[config.mk]
export PLATFORM = asap7
export DESIGN_NAME = tpc_noc_ingress
export DESIGN_NICKNAME = d
export VERILOG_FILES = /design/src/rtl/tpc_noc_ingress.sv
export SDC_FILE = /design/constraint.sdc
export NUM_CORES = 2
export LEC_CHECK = 0
export CAP_MARGIN = 20
export CORE_ASPECT_RATIO = 0.8
export CORE_MARGIN = 0.75
export CORE_UTILIZATION = 55
export CORNER = TC
export CTS_BUF_LIST = BUFx8_ASAP7_75t_R
export DETAILED_ROUTE_END_ITERATION = 10
export DONT_BUFFER_PORTS = 1
export PLACE_DENSITY = 0.81
export REMOVE_ABC_BUFFERS = 1
export SLEW_MARGIN = 0
export SYNTH_ARGS = -nofsm -noshare
export SYNTH_HDL_FRONTEND = slang
export SYNTH_SLANG_ARGS = --single-unit
[constraint.sdc]
# times in ps, capacitances in fF
create_clock -name clk -period 1820 [get_ports clk]
set_clock_uncertainty 15 [all_clocks]
set_input_delay 364 -clock clk [delete_from_list [all_inputs] [get_ports clk]]
set_output_delay 364 -clock clk [all_outputs]
set_load 1 [all_outputs]
[src/rtl/tpc_noc_ingress.sv]
// Purpose    : multi-channel NoC RX front end; per-channel FIFOs, round-robin pop, routes beats to IMEM or SRAM.
// Latency    : beat accepted at edge E is popped at edge E+1; imem_we / sram_valid high in the cycle after E+1.
// Backpressure: rx_ready[c] = FIFO c not full; SRAM stall holds the request and blocks only data heads.
//
// Ports:
//   clk, rst                       rising-edge clock, asynchronous active-high reset
//   rx_valid/rx_ready/rx_is_instr  per-channel handshake and beat type
//   rx_addr, rx_data               per-channel address/data, channel c at [c*W +: W]
//   imem_we/imem_addr/imem_wdata   one-cycle instruction memory write
//   sram_valid/sram_ready          data write request with valid/ready handshake
//   sram_addr/sram_wdata           data write address/word, held while stalled
//   busy                           any FIFO non-empty or an SRAM request outstanding
//   err_range, err_clr             sticky out-of-range instruction drop flag and its clear
//   instr_count, data_count        wrapping counts of instruction writes / accepted data writes

// Generic synchronous FIFO with registered pointers and unregistered read port.
// Latency: push visible at dout the cycle after the push edge when empty.
// Backpressure: push ignored while full, pop ignored while empty.
module tpc_noc_ingress_fifo #(
   parameter int W     = 8,
   parameter int DEPTH = 4
) (
   input  logic         clk,
   input  logic         rst,
   input  logic         push,
   input  logic         pop,
   input  logic [W-1:0] din,
   output logic [W-1:0] dout,
   output logic         full,
   output logic         empty
);
   localparam int AW = $clog2(DEPTH);

   logic [W-1:0] mem [DEPTH];
   // One extra pointer bit distinguishes full from empty.
   logic [AW:0]  wr_ptr;
   logic [AW:0]  rd_ptr;

   assign empty = (wr_ptr == rd_ptr);
   assign full  = (wr_ptr[AW] != rd_ptr[AW]) && (wr_ptr[AW-1:0] == rd_ptr[AW-1:0]);
   assign dout  = mem[rd_ptr[AW-1:0]];

   // Storage carries no reset; only the pointers define validity.
   always_ff @(posedge clk) begin
      if (push && !full) begin
         mem[wr_ptr[AW-1:0]] <= din;
      end
   end

   always_ff @(posedge clk or posedge rst) begin
      if (rst) begin
         wr_ptr <= '0;
         rd_ptr <= '0;
      end else begin
         if (push && !full) begin
            wr_ptr <= wr_ptr + (AW+1)'(1);
         end
         if (pop && !empty) begin
            rd_ptr <= rd_ptr + (AW+1)'(1);
         end
      end
   end
endmodule

module tpc_noc_ingress #(
   parameter int DATA_W     = 256,
   parameter int ADDR_W     = 20,
   parameter int INSTR_W    = 128,
   parameter int IMEM_DEPTH = 256,
   parameter int NUM_CH     = 2,
   parameter int FIFO_DEPTH = 4,
   parameter int CNT_W      = 16
) (
   input  logic                          clk,
   input  logic                          rst,
   input  logic [NUM_CH-1:0]             rx_valid,
   output logic [NUM_CH-1:0]             rx_ready,
   input  logic [NUM_CH-1:0]             rx_is_instr,
   input  logic [NUM_CH*ADDR_W-1:0]      rx_addr,
   input  logic [NUM_CH*DATA_W-1:0]      rx_data,
   output logic                          imem_we,
   output logic [$clog2(IMEM_DEPTH)-1:0] imem_addr,
   output logic [INSTR_W-1:0]            imem_wdata,
   output logic                          sram_valid,
   input  logic                          sram_ready,
   output logic [ADDR_W-1:0]             sram_addr,
   output logic [DATA_W-1:0]             sram_wdata,
   output logic                          busy,
   output logic                          err_range,
   input  logic                          err_clr,
   output logic [CNT_W-1:0]              instr_count,
   output logic [CNT_W-1:0]              data_count
);
   localparam int IA_W  = $clog2(IMEM_DEPTH);
   localparam int ENT_W = 1 + ADDR_W + DATA_W;
   localparam int PTR_W = (NUM_CH > 1) ? $clog2(NUM_CH) : 1;
   // Limit is one bit wider than the address so IMEM_DEPTH = 2^ADDR_W still compares correctly.
   localparam logic [ADDR_W:0] IMEM_LIM = (ADDR_W+1)'(IMEM_DEPTH);

   logic [ENT_W-1:0]  fifo_din  [NUM_CH];
   logic [ENT_W-1:0]  fifo_dout [NUM_CH];
   logic [NUM_CH-1:0] fifo_full;
   logic [NUM_CH-1:0] fifo_empty;
   logic [NUM_CH-1:0] fifo_push;
   logic [NUM_CH-1:0] fifo_pop;
   logic [NUM_CH-1:0] eligible;

   // Holds rx_ready low while rst is high and for the edge that releases it.
   logic              ready_en;

   logic [PTR_W-1:0]  rr_ptr;
   logic              grant_vld;
   logic [PTR_W-1:0]  grant_idx;
   int                rr_idx;

   logic [ENT_W-1:0]  sel_ent;
   logic              sel_instr;
   logic [ADDR_W-1:0] sel_addr;
   logic [DATA_W-1:0] sel_data;
   logic              addr_ok;
   logic              err_set;

   assign rx_ready  = {NUM_CH{ready_en}} & ~fifo_full;
   assign fifo_push = rx_valid & rx_ready;

   for (genvar c = 0; c < NUM_CH; c++) begin : g_ch
      assign fifo_din[c] = {rx_is_instr[c], rx_addr[c*ADDR_W +: ADDR_W], rx_data[c*DATA_W +: DATA_W]};

      tpc_noc_ingress_fifo #(
         .W     (ENT_W),
         .DEPTH (FIFO_DEPTH)
      ) u_fifo (
         .clk   (clk),
         .rst   (rst),
         .push  (fifo_push[c]),
         .pop   (fifo_pop[c]),
         .din   (fifo_din[c]),
         .dout  (fifo_dout[c]),
         .full  (fifo_full[c]),
         .empty (fifo_empty[c])
      );

      // A data head may only issue into an empty output register or one being drained this edge;
      // instruction heads never wait, so SRAM stalls cannot starve them.
      assign eligible[c] = !fifo_empty[c] && (fifo_dout[c][ENT_W-1] || !sram_valid || sram_ready);
   end

   // Round-robin search starting at rr_ptr, first eligible channel wins.
   always_comb begin
      grant_vld = 1'b0;
      grant_idx = '0;
      rr_idx    = 0;
      for (int i = 0; i < NUM_CH; i++) begin
         rr_idx = int'(rr_ptr) + i;
         if (rr_idx >= NUM_CH) begin
            rr_idx = rr_idx - NUM_CH;
         end
         if (!grant_vld && eligible[rr_idx]) begin
            grant_vld = 1'b1;
            grant_idx = PTR_W'(rr_idx);
         end
      end
   end

   always_comb begin
      sel_ent  = '0;
      fifo_pop = '0;
      for (int c = 0; c < NUM_CH; c++) begin
         if (grant_vld && (grant_idx == PTR_W'(c))) begin
            sel_ent     = fifo_dout[c];
            fifo_pop[c] = 1'b1;
         end
      end
   end

   assign sel_instr = sel_ent[ENT_W-1];
   assign sel_addr  = sel_ent[DATA_W +: ADDR_W];
   assign sel_data  = sel_ent[DATA_W-1:0];
   assign addr_ok   = ({1'b0, sel_addr} < IMEM_LIM);
   assign err_set   = grant_vld && sel_instr && !addr_ok;

   assign busy = (|(~fifo_empty)) || sram_valid;

   always_ff @(posedge clk or posedge rst) begin
      if (rst) begin
         ready_en <= 1'b0;
         rr_ptr   <= '0;
      end else begin
         ready_en <= 1'b1;
         if (grant_vld) begin
            if (grant_idx == PTR_W'(NUM_CH-1)) begin
               rr_ptr <= '0;
            end else begin
               rr_ptr <= grant_idx + PTR_W'(1);
            end
         end
      end
   end

   always_ff @(posedge clk or posedge rst) begin
      if (rst) begin
         imem_we     <= 1'b0;
         imem_addr   <= '0;
         imem_wdata  <= '0;
         sram_valid  <= 1'b0;
         sram_addr   <= '0;
         sram_wdata  <= '0;
         err_range   <= 1'b0;
         instr_count <= '0;
         data_count  <= '0;
      end else begin
         imem_we <= 1'b0;

         if (imem_we) begin
            instr_count <= instr_count + CNT_W'(1);
         end

         // Completion first; a data pop on the same edge below re-asserts sram_valid.
         if (sram_valid && sram_ready) begin
            data_count <= data_count + CNT_W'(1);
            sram_valid <= 1'b0;
         end

         if (grant_vld) begin
            if (sel_instr) begin
               if (addr_ok) begin
                  imem_we    <= 1'b1;
                  imem_addr  <= sel_addr[IA_W-1:0];
                  imem_wdata <= sel_data[INSTR_W-1:0];
               end
            end else begin
               sram_valid <= 1'b1;
               sram_addr  <= sel_addr;
               sram_wdata <= sel_data;
            end
         end

         if (err_set) begin
            err_range <= 1'b1;
         end else if (err_clr) begin
            err_range <= 1'b0;
         end
      end
   end
endmodule

# ---- Word level (Yosys, flattened, before mapping)
# Memories as Yosys holds them, arrays and structs flattened.
# Index checks and enable logic that the tools add are counted.
dict set report word_totals {
  mem_bits_rw 2216
  out_inout_bits 450
  reg_bits 461
  mem_count 2
}
# name depth width rd rd_ports_with_merged_regs wr line
set memory_table {}
lappend memory_table {{g_ch[0].u_fifo.mem} 4 277 1 0 1 34} ;# logic [W-1:0] mem [DEPTH];
lappend memory_table {{g_ch[1].u_fifo.mem} 4 277 1 0 1 34}
dict set report op_classes {
  reduce_logical 30
  muxes 29
  bitwise 6
  order_cmp 5
  add_sub_neg 10
  n_eq_ne 6
}
# op count
set ops {}
lappend ops {{$mux W277} 2}
lappend ops {{$lt A32 B3 Y1 const B} 2}
lappend ops {{$mux W32} 2}
lappend ops {{$add A16 B1 Y16 const B} 2}
lappend ops {{$mux W1} 25}
lappend ops {{$lt A20 B9 Y1 const B} 1}
lappend ops {{$logic_and A1 B1 Y1} 14}
lappend ops {{$add A3 B1 Y3 const B} 4}
lappend ops {{$logic_not A1 Y1} 7}
lappend ops {{$eq A3 B3 Y1} 2}
lappend ops {{$logic_or A1 B1 Y1} 5}
lappend ops {{$and A2 B2 Y2} 2}
lappend ops {{$eq A2 B2 Y1} 2}
lappend ops {{$not A2 Y2} 2}
lappend ops {{$reduce_and A3 Y1} 1}
lappend ops {{$sub A1 B2 Y3 const B} 1}
lappend ops {{$sub A2 B2 Y3 const B} 1}
lappend ops {{$add A1 B1 Y2 const B} 1}
lappend ops {{$ge A1 B2 Y1 const B} 1}
lappend ops {{$ge A2 B2 Y1 const B} 1}
lappend ops {{$ne A1 B1 Y1} 2}
lappend ops {{$not A1 Y1} 2}
lappend ops {{$reduce_and A2 Y1} 1}
lappend ops {{$reduce_bool A2 Y1} 1}
lappend ops {{2 further kinds} 2}

# ---- Logic depth before layout (Yosys ltp)
dict set report depth {
  word_depth 19
  ltp_mapped 12
}

# ---- Modules after synthesis
# Synthesis repeated with hierarchy kept, for this count alone.
dict set report unflattened {
  cells_unflattened 14375
  hier_area_um2 1796.606
}
# mod area_per_inst_um2 cells_each n_inst
set modules_own_cells {}
lappend modules_own_cells {{tpc_noc_ingress_fifo at g_ch[0].u_fifo} 738.054 6104 1}
lappend modules_own_cells {{tpc_noc_ingress_fifo at g_ch[1].u_fifo} 738.040 6104 1}
lappend modules_own_cells {tpc_noc_ingress 320.512 2167 1}

# ---- Least setup slack after synthesis
# Ideal clock, no wire load.
dict set report synth_timing {
  path_type {in2reg}
  startpoint {input port sram_ready}
  endpoint {register data_count[15]}
  path_slack_ps 1136.5
  arrival_time_ps 649.6
  path_buffers 0
  setup_time_ps 18.8
  required_time_ps 1786.2
  path_stages 7
  cell_sequence {INVx1 > OR4x1 > OR4x1 > OR3x1 > OR5x1 > OR4x1 > XNOR2x2}
}
dict set report synth_via {
  elab_chain_cells 1
}
# element line
set synth_lines {}
lappend synth_lines {{from (decl)} 85} ;# input logic sram_ready,
lappend synth_lines {{$logic_and A1 B1 Y1} 219} ;# if (sram_valid && sram_ready) begin
lappend synth_lines {{to (signal assigned)} 220} ;# data_count <= data_count + CNT_W'(1);
lappend synth_lines {{to (decl)} 92} ;# output logic [CNT_W-1:0] data_count
# Every way passes these cells.
# A chain may end at the register's enable or synchronous reset.

# ---- Worst setup path in the final report
dict set report layout_timing {
  startpoint {register g_ch[0].u_fifo.rd_ptr[1]}
  endpoint {register imem_wdata[79]}
}
dict set report layout_via {
  elab_chain_cells 17
  word_cells_on_any_way 25
}
# element line
set layout_lines {}
lappend layout_lines {{from (decl)} 37} ;# logic [AW:0] rd_ptr;
lappend layout_lines {{from (signal assigned)} 59} ;# rd_ptr <= rd_ptr + (AW+1)'(1);
lappend layout_lines {{$mem_v2 Z4 W277} -}
lappend layout_lines {{$logic_or A1 B1 Y1 (2 in a row)} 145} ;# assign eligible[c] = !fifo_empty[c] && (fifo_dout[c][ENT_W-1] || !sram_valid || sram_ready);
lappend layout_lines {{$logic_and A1 B1 Y1} 145}
lappend layout_lines {{$mux W1 (not written as such) (3 in a row)} 158} ;# if (!grant_vld && eligible[rr_idx]) begin
lappend layout_lines {{$mux W1} 158}
lappend layout_lines {{$logic_not A1 Y1} 158}
lappend layout_lines {{$logic_and A1 B1 Y1} 158}
lappend layout_lines {{$mux W1} 158}
lappend layout_lines {{$not A1 Y1} 169} ;# if (grant_vld && (grant_idx == PTR_W'(c))) begin
lappend layout_lines {{$logic_and A1 B1 Y1} 169}
lappend layout_lines {{$mux W277 (2 in a row)} 169}
lappend layout_lines {{$lt A20 B9 Y1} 179} ;# assign addr_ok = ({1'b0, sel_addr} < IMEM_LIM);
lappend layout_lines {{$reduce_and A3 Y1 (no source line)} -}
lappend layout_lines {{to (signal assigned)} 229} ;# imem_wdata <= sel_data[INSTR_W-1:0];
lappend layout_lines {{to (decl)} 83} ;# output logic [INSTR_W-1:0] imem_wdata,
# Several ways; a longest one is shown, not always the timed one. The select of a mux whose other input is x is not followed.

==> flow_summary.ini <==
[floorplan]
die-height_um = 51.7
die-width_um = 64.2
core.rowCount = 185
top_level_ports = 1010
fp.dieArea_sq_um = 3320
core_area_sq_um = 3130
start_util = 0.553

[routing]
drt_drc_violations_left = 0
detailedRoute.firstIterationViolations = 3101
wl_per_cell_um = 2.86
postRouteAntennaNets = 0
routed_wl_mm = 39.4
post_drt_via_cell_ratio = 8.28
via_count = 114000
drt_pre_antenna_iters = 5

[clock_network]
cts_max_path_buffers = 4
clock_tree.htree_level_count = 5
hold_buffers = 0
cts_made_buffers = 308
post_cts.resized_instances = 0
clk_latency_ps = 129
cts.repair_timing.setup_buffer_count = 0
clock_tree.root_cell = BUFx8_ASAP7_75t_R
clkSinkCount = 2677
cts_tree = done
clkTransAtPathRegs_ps = 15

[place]
place.port_buffers = 0
globalplace.congestion = 0.584
post-dp-hpwl_mm = 25.9
place_ws_ps = 864

[synthesis]
postSynth.topFlopCell = DFFHQNx1_ASAP7_75t_R
mappedNetlistArea_sq_um = 1730
asyncSetResetFlopFracSynth = 0.172
synth_compound_gate_area_share = 0.263
postSynthRegisterBits = 2677
postSynthCellCount = 13100
postSynthAreaPerCell_sq_um = 0.132
synth_xor_xnor_area_share = 0.00426
synth_comb_area_leader = compound AO/OA/AOI/OAI gates
yosys_warnings = 1
synth.distinct_cells = 36
yosys.area_share.adder = 0
synth_simple_gate_area_share = 0.187
synth_sequential_area_ratio = 0.474

[timing]
fmax_mhz = 1060
timing.final.max_slew_violations = 54
setup-violations-final = 0
rsz0062_at_grt = false
worst_slew_margin_rel = -0.0944
timing_worst_slew_pin_value_ps = 350
worst_slack_ps = 874
final.min_clock_period_ps = 946
finalHoldViolCount = 0
layout_worst_path_cycle_share = 0.520

[global_route]
grt_util_all_layers = 0.138
grt_start_max_net_pins = 124
overflow = 0
via_count_of_the_first_global_routing_pass = 98900
global_route_wire_length_before_repair_mm = 58.1

[min_path]
holdCritStartpoint = err_range$_DFFE_PP0P_
holdPathStages = 1
hp-class = reg -> reg
worstHoldEndpoint = err_range$_DFFE_PP0P_

[worst_setup_path]
worstReg2RegEnd = imem_wdata[79]$_DFFE_PP0P_
arrival_ps = 1048
critical_path_required_ps = 1922
worst_setup_path_startpoint = g_ch[0].u_fifo.rd_ptr[1]$_DFFE_PP0P_
critPathKind = reg -> reg
timing.reg2reg.worst_path_depth = 10
rr_startpoint = g_ch[0].u_fifo.rd_ptr[1]$_DFFE_PP0P_
end_kind = flop
maximum_net_fanout_on_the_critical_path = 68
worst_setup_path_start_kind = flop
ff2ff_setup_slack_ps = 874

[job]
maxCapViolations = 0

[cells_and_area]
share_of_final_layout_standard_cells_stronger_than_drive_strength_1 = 0.180
seq_area_sq_um = 821
multi_input_comb_area_sq_um = 787
flow.area_growth_from_synthesis_pct = 3.19
layout.nets = 13500
number_of_antenna_cells_inserted = 0
num-fill-cells = 15200

[run_status]
failed_checks = max-slew violations
status = finished, violations left
-- metal layers --
metal,global-route usage,share of wire,vias up,wire length [um]
M2,0.323,0.33,60900,13100
M7,0,0.00033,-,13
M5,0.0455,0.057,58,2270
M3,0.250,0.43,8961,17000
M1,-,-,42800,-
M6,0.00121,0.0017,8,69
M4,0.0630,0.18,1363,6960
-- cell families (layout without fill, tap and decap cells) --
logic type	after synthesis	count (layout)
XOR/XNOR	46	46
AO/OA/AOI/OAI	4595	4595
flip-flops	2677	2677
AND/OR/NAND/NOR	3679	3679
buffers and inverters	2076	1761
other	1	462
-- cells in the mapped netlist (3+ instances only) --
| master | instances | area [sq um] |
|---|---|---|
| AND2x2_ASAP7_75t_R | 20 | 1.75 |
| AND3x1_ASAP7_75t_R | 15 | 1.31 |
| AO211x2_ASAP7_75t_R | 4 | 0.933 |
| AO21x1_ASAP7_75t_R | 2765 | 242 |
| AO221x1_ASAP7_75t_R | 140 | 20.4 |
| AO31x2_ASAP7_75t_R | 6 | 1.40 |
| AO32x1_ASAP7_75t_R | 136 | 15.9 |
| AOI211x1_ASAP7_75t_R | 4 | 0.700 |
| BUFx2_ASAP7_75t_R | 1025 | 74.7 |
| BUFx3_ASAP7_75t_R | 19 | 1.66 |
| BUFx6f_ASAP7_75t_R | 15 | 2.19 |
| DFFASRHQNx1_ASAP7_75t_R | 461 | 175 |
| DFFHQNx1_ASAP7_75t_R | 2216 | 646 |
| INVx1_ASAP7_75t_R | 1013 | 44.3 |
| INVx2_ASAP7_75t_R | 3 | 0.175 |
| NAND2x1_ASAP7_75t_R | 561 | 49.1 |
| NOR2x1_ASAP7_75t_R | 2219 | 194 |
| OA211x2_ASAP7_75t_R | 562 | 65.6 |
| OA21x2_ASAP7_75t_R | 414 | 42.3 |
| OA31x2_ASAP7_75t_R | 6 | 1.31 |
| OAI21x1_ASAP7_75t_R | 554 | 64.6 |
| OR2x2_ASAP7_75t_R | 695 | 60.8 |
| OR3x1_ASAP7_75t_R | 14 | 1.22 |
| OR4x1_ASAP7_75t_R | 148 | 15.1 |
| OR5x1_ASAP7_75t_R | 4 | 0.467 |
| XNOR2x2_ASAP7_75t_R | 39 | 6.25 |
| XOR2x2_ASAP7_75t_R | 7 | 1.12 |
-- stage by stage --
stage | instances | utilization | cell area (sq um) | setup TNS (ps) | hold slack [ps]
after floorplan | 12500 | - | 1670 | -8707660 | 39.7
after global routing | 13800 | 0.571 | 1790 | 0 | 51.8
final | 13800 | 0.571 | 1790 | 0 | 50.8
after CTS | 13800 | 0.570 | 1780 | 0 | 50.6
after detailed placement | 13200 | 0.546 | 1710 | 0 | 51.0
after global placement | 13200 | 0.546 | 1710 | 0 | 50.2
-- cells in the final DEF, fill, tap and decap left out, types with 7 or more instances in the layout --
cell type,instances
AND2x2_ASAP7_75t_R,20
AND3x1_ASAP7_75t_R,7
AND3x2_ASAP7_75t_R,8
AO21x1_ASAP7_75t_R,2764
AO221x1_ASAP7_75t_R,140
AO32x1_ASAP7_75t_R,136
BUFx10_ASAP7_75t_R,12
BUFx3_ASAP7_75t_R,137
BUFx6f_ASAP7_75t_R,37
BUFx8_ASAP7_75t_R,375
DFFASRHQNx1_ASAP7_75t_R,461
DFFHQNx1_ASAP7_75t_R,2216
INVx1_ASAP7_75t_R,1151
INVx2_ASAP7_75t_R,17
INVx3_ASAP7_75t_R,8
INVx4_ASAP7_75t_R,8
NAND2x1_ASAP7_75t_R,561
NOR2x1_ASAP7_75t_R,2219
OA211x2_ASAP7_75t_R,562
OA21x2_ASAP7_75t_R,414
OAI21x1_ASAP7_75t_R,554
OR2x2_ASAP7_75t_R,695
OR3x1_ASAP7_75t_R,14
OR4x1_ASAP7_75t_R,148
TIEHIx1_ASAP7_75t_R,462
XNOR2x2_ASAP7_75t_R,39
XOR2x2_ASAP7_75t_R,7
-- state kept, by name (all words and copies together), names as in the netlist, 8 cells and up --
signal           cells
data_count          16
g_ch.u_fifo.mem   2216
imem_addr            8
imem_wdata         128
instr_count         16
sram_addr           20
sram_wdata         256
-- worst max path at each step --
stage	endpoint	slack, ps	cells after the start
final	imem_wdata[79]$_DFFE_PP0P_	874	10
after global routing	imem_wdata[79]$_DFFE_PP0P_	849	12
after CTS	busy	925	5
after detailed placement	imem_wdata[120]$_DFFE_PP0P_	864	9
after global placement	imem_wdata[97]$_DFFE_PP0P_	867	9
after floorplan	imem_addr[0]$_DFFE_PP0P_	-5057	7
-- layout make-up --
cell class              count  area share
inverters                1017      0.0252
well taps                 557     0.00909
multi-input cells        8320       0.441
flip-flops and latches   2677       0.459
tie cells                 462      0.0113
clock buffers             375      0.0367
clock inverters           179     0.00541
repair buffers            190      0.0121
-- worst max-delay path: stages, from the launching register on --
cell and delay (ps):
DFFASRHQNx1_ASAP7_75t_R 104, BUFx3_ASAP7_75t_R 78, INVx8_ASAP7_75t_R 67, AOI211x1_ASAP7_75t_R 49, OA31x2_ASAP7_75t_R 45, AND2x2_ASAP7_75t_R 69, OA21x2_ASAP7_75t_R 81, NOR3x2_ASAP7_75t_R 80
BUFx3_ASAP7_75t_R 75, BUFx10_ASAP7_75t_R 61, OA21x2_ASAP7_75t_R 60
Power is not shown: default switching activity piles up to over one toggle a cycle in this logic, so the estimate is an artifact.
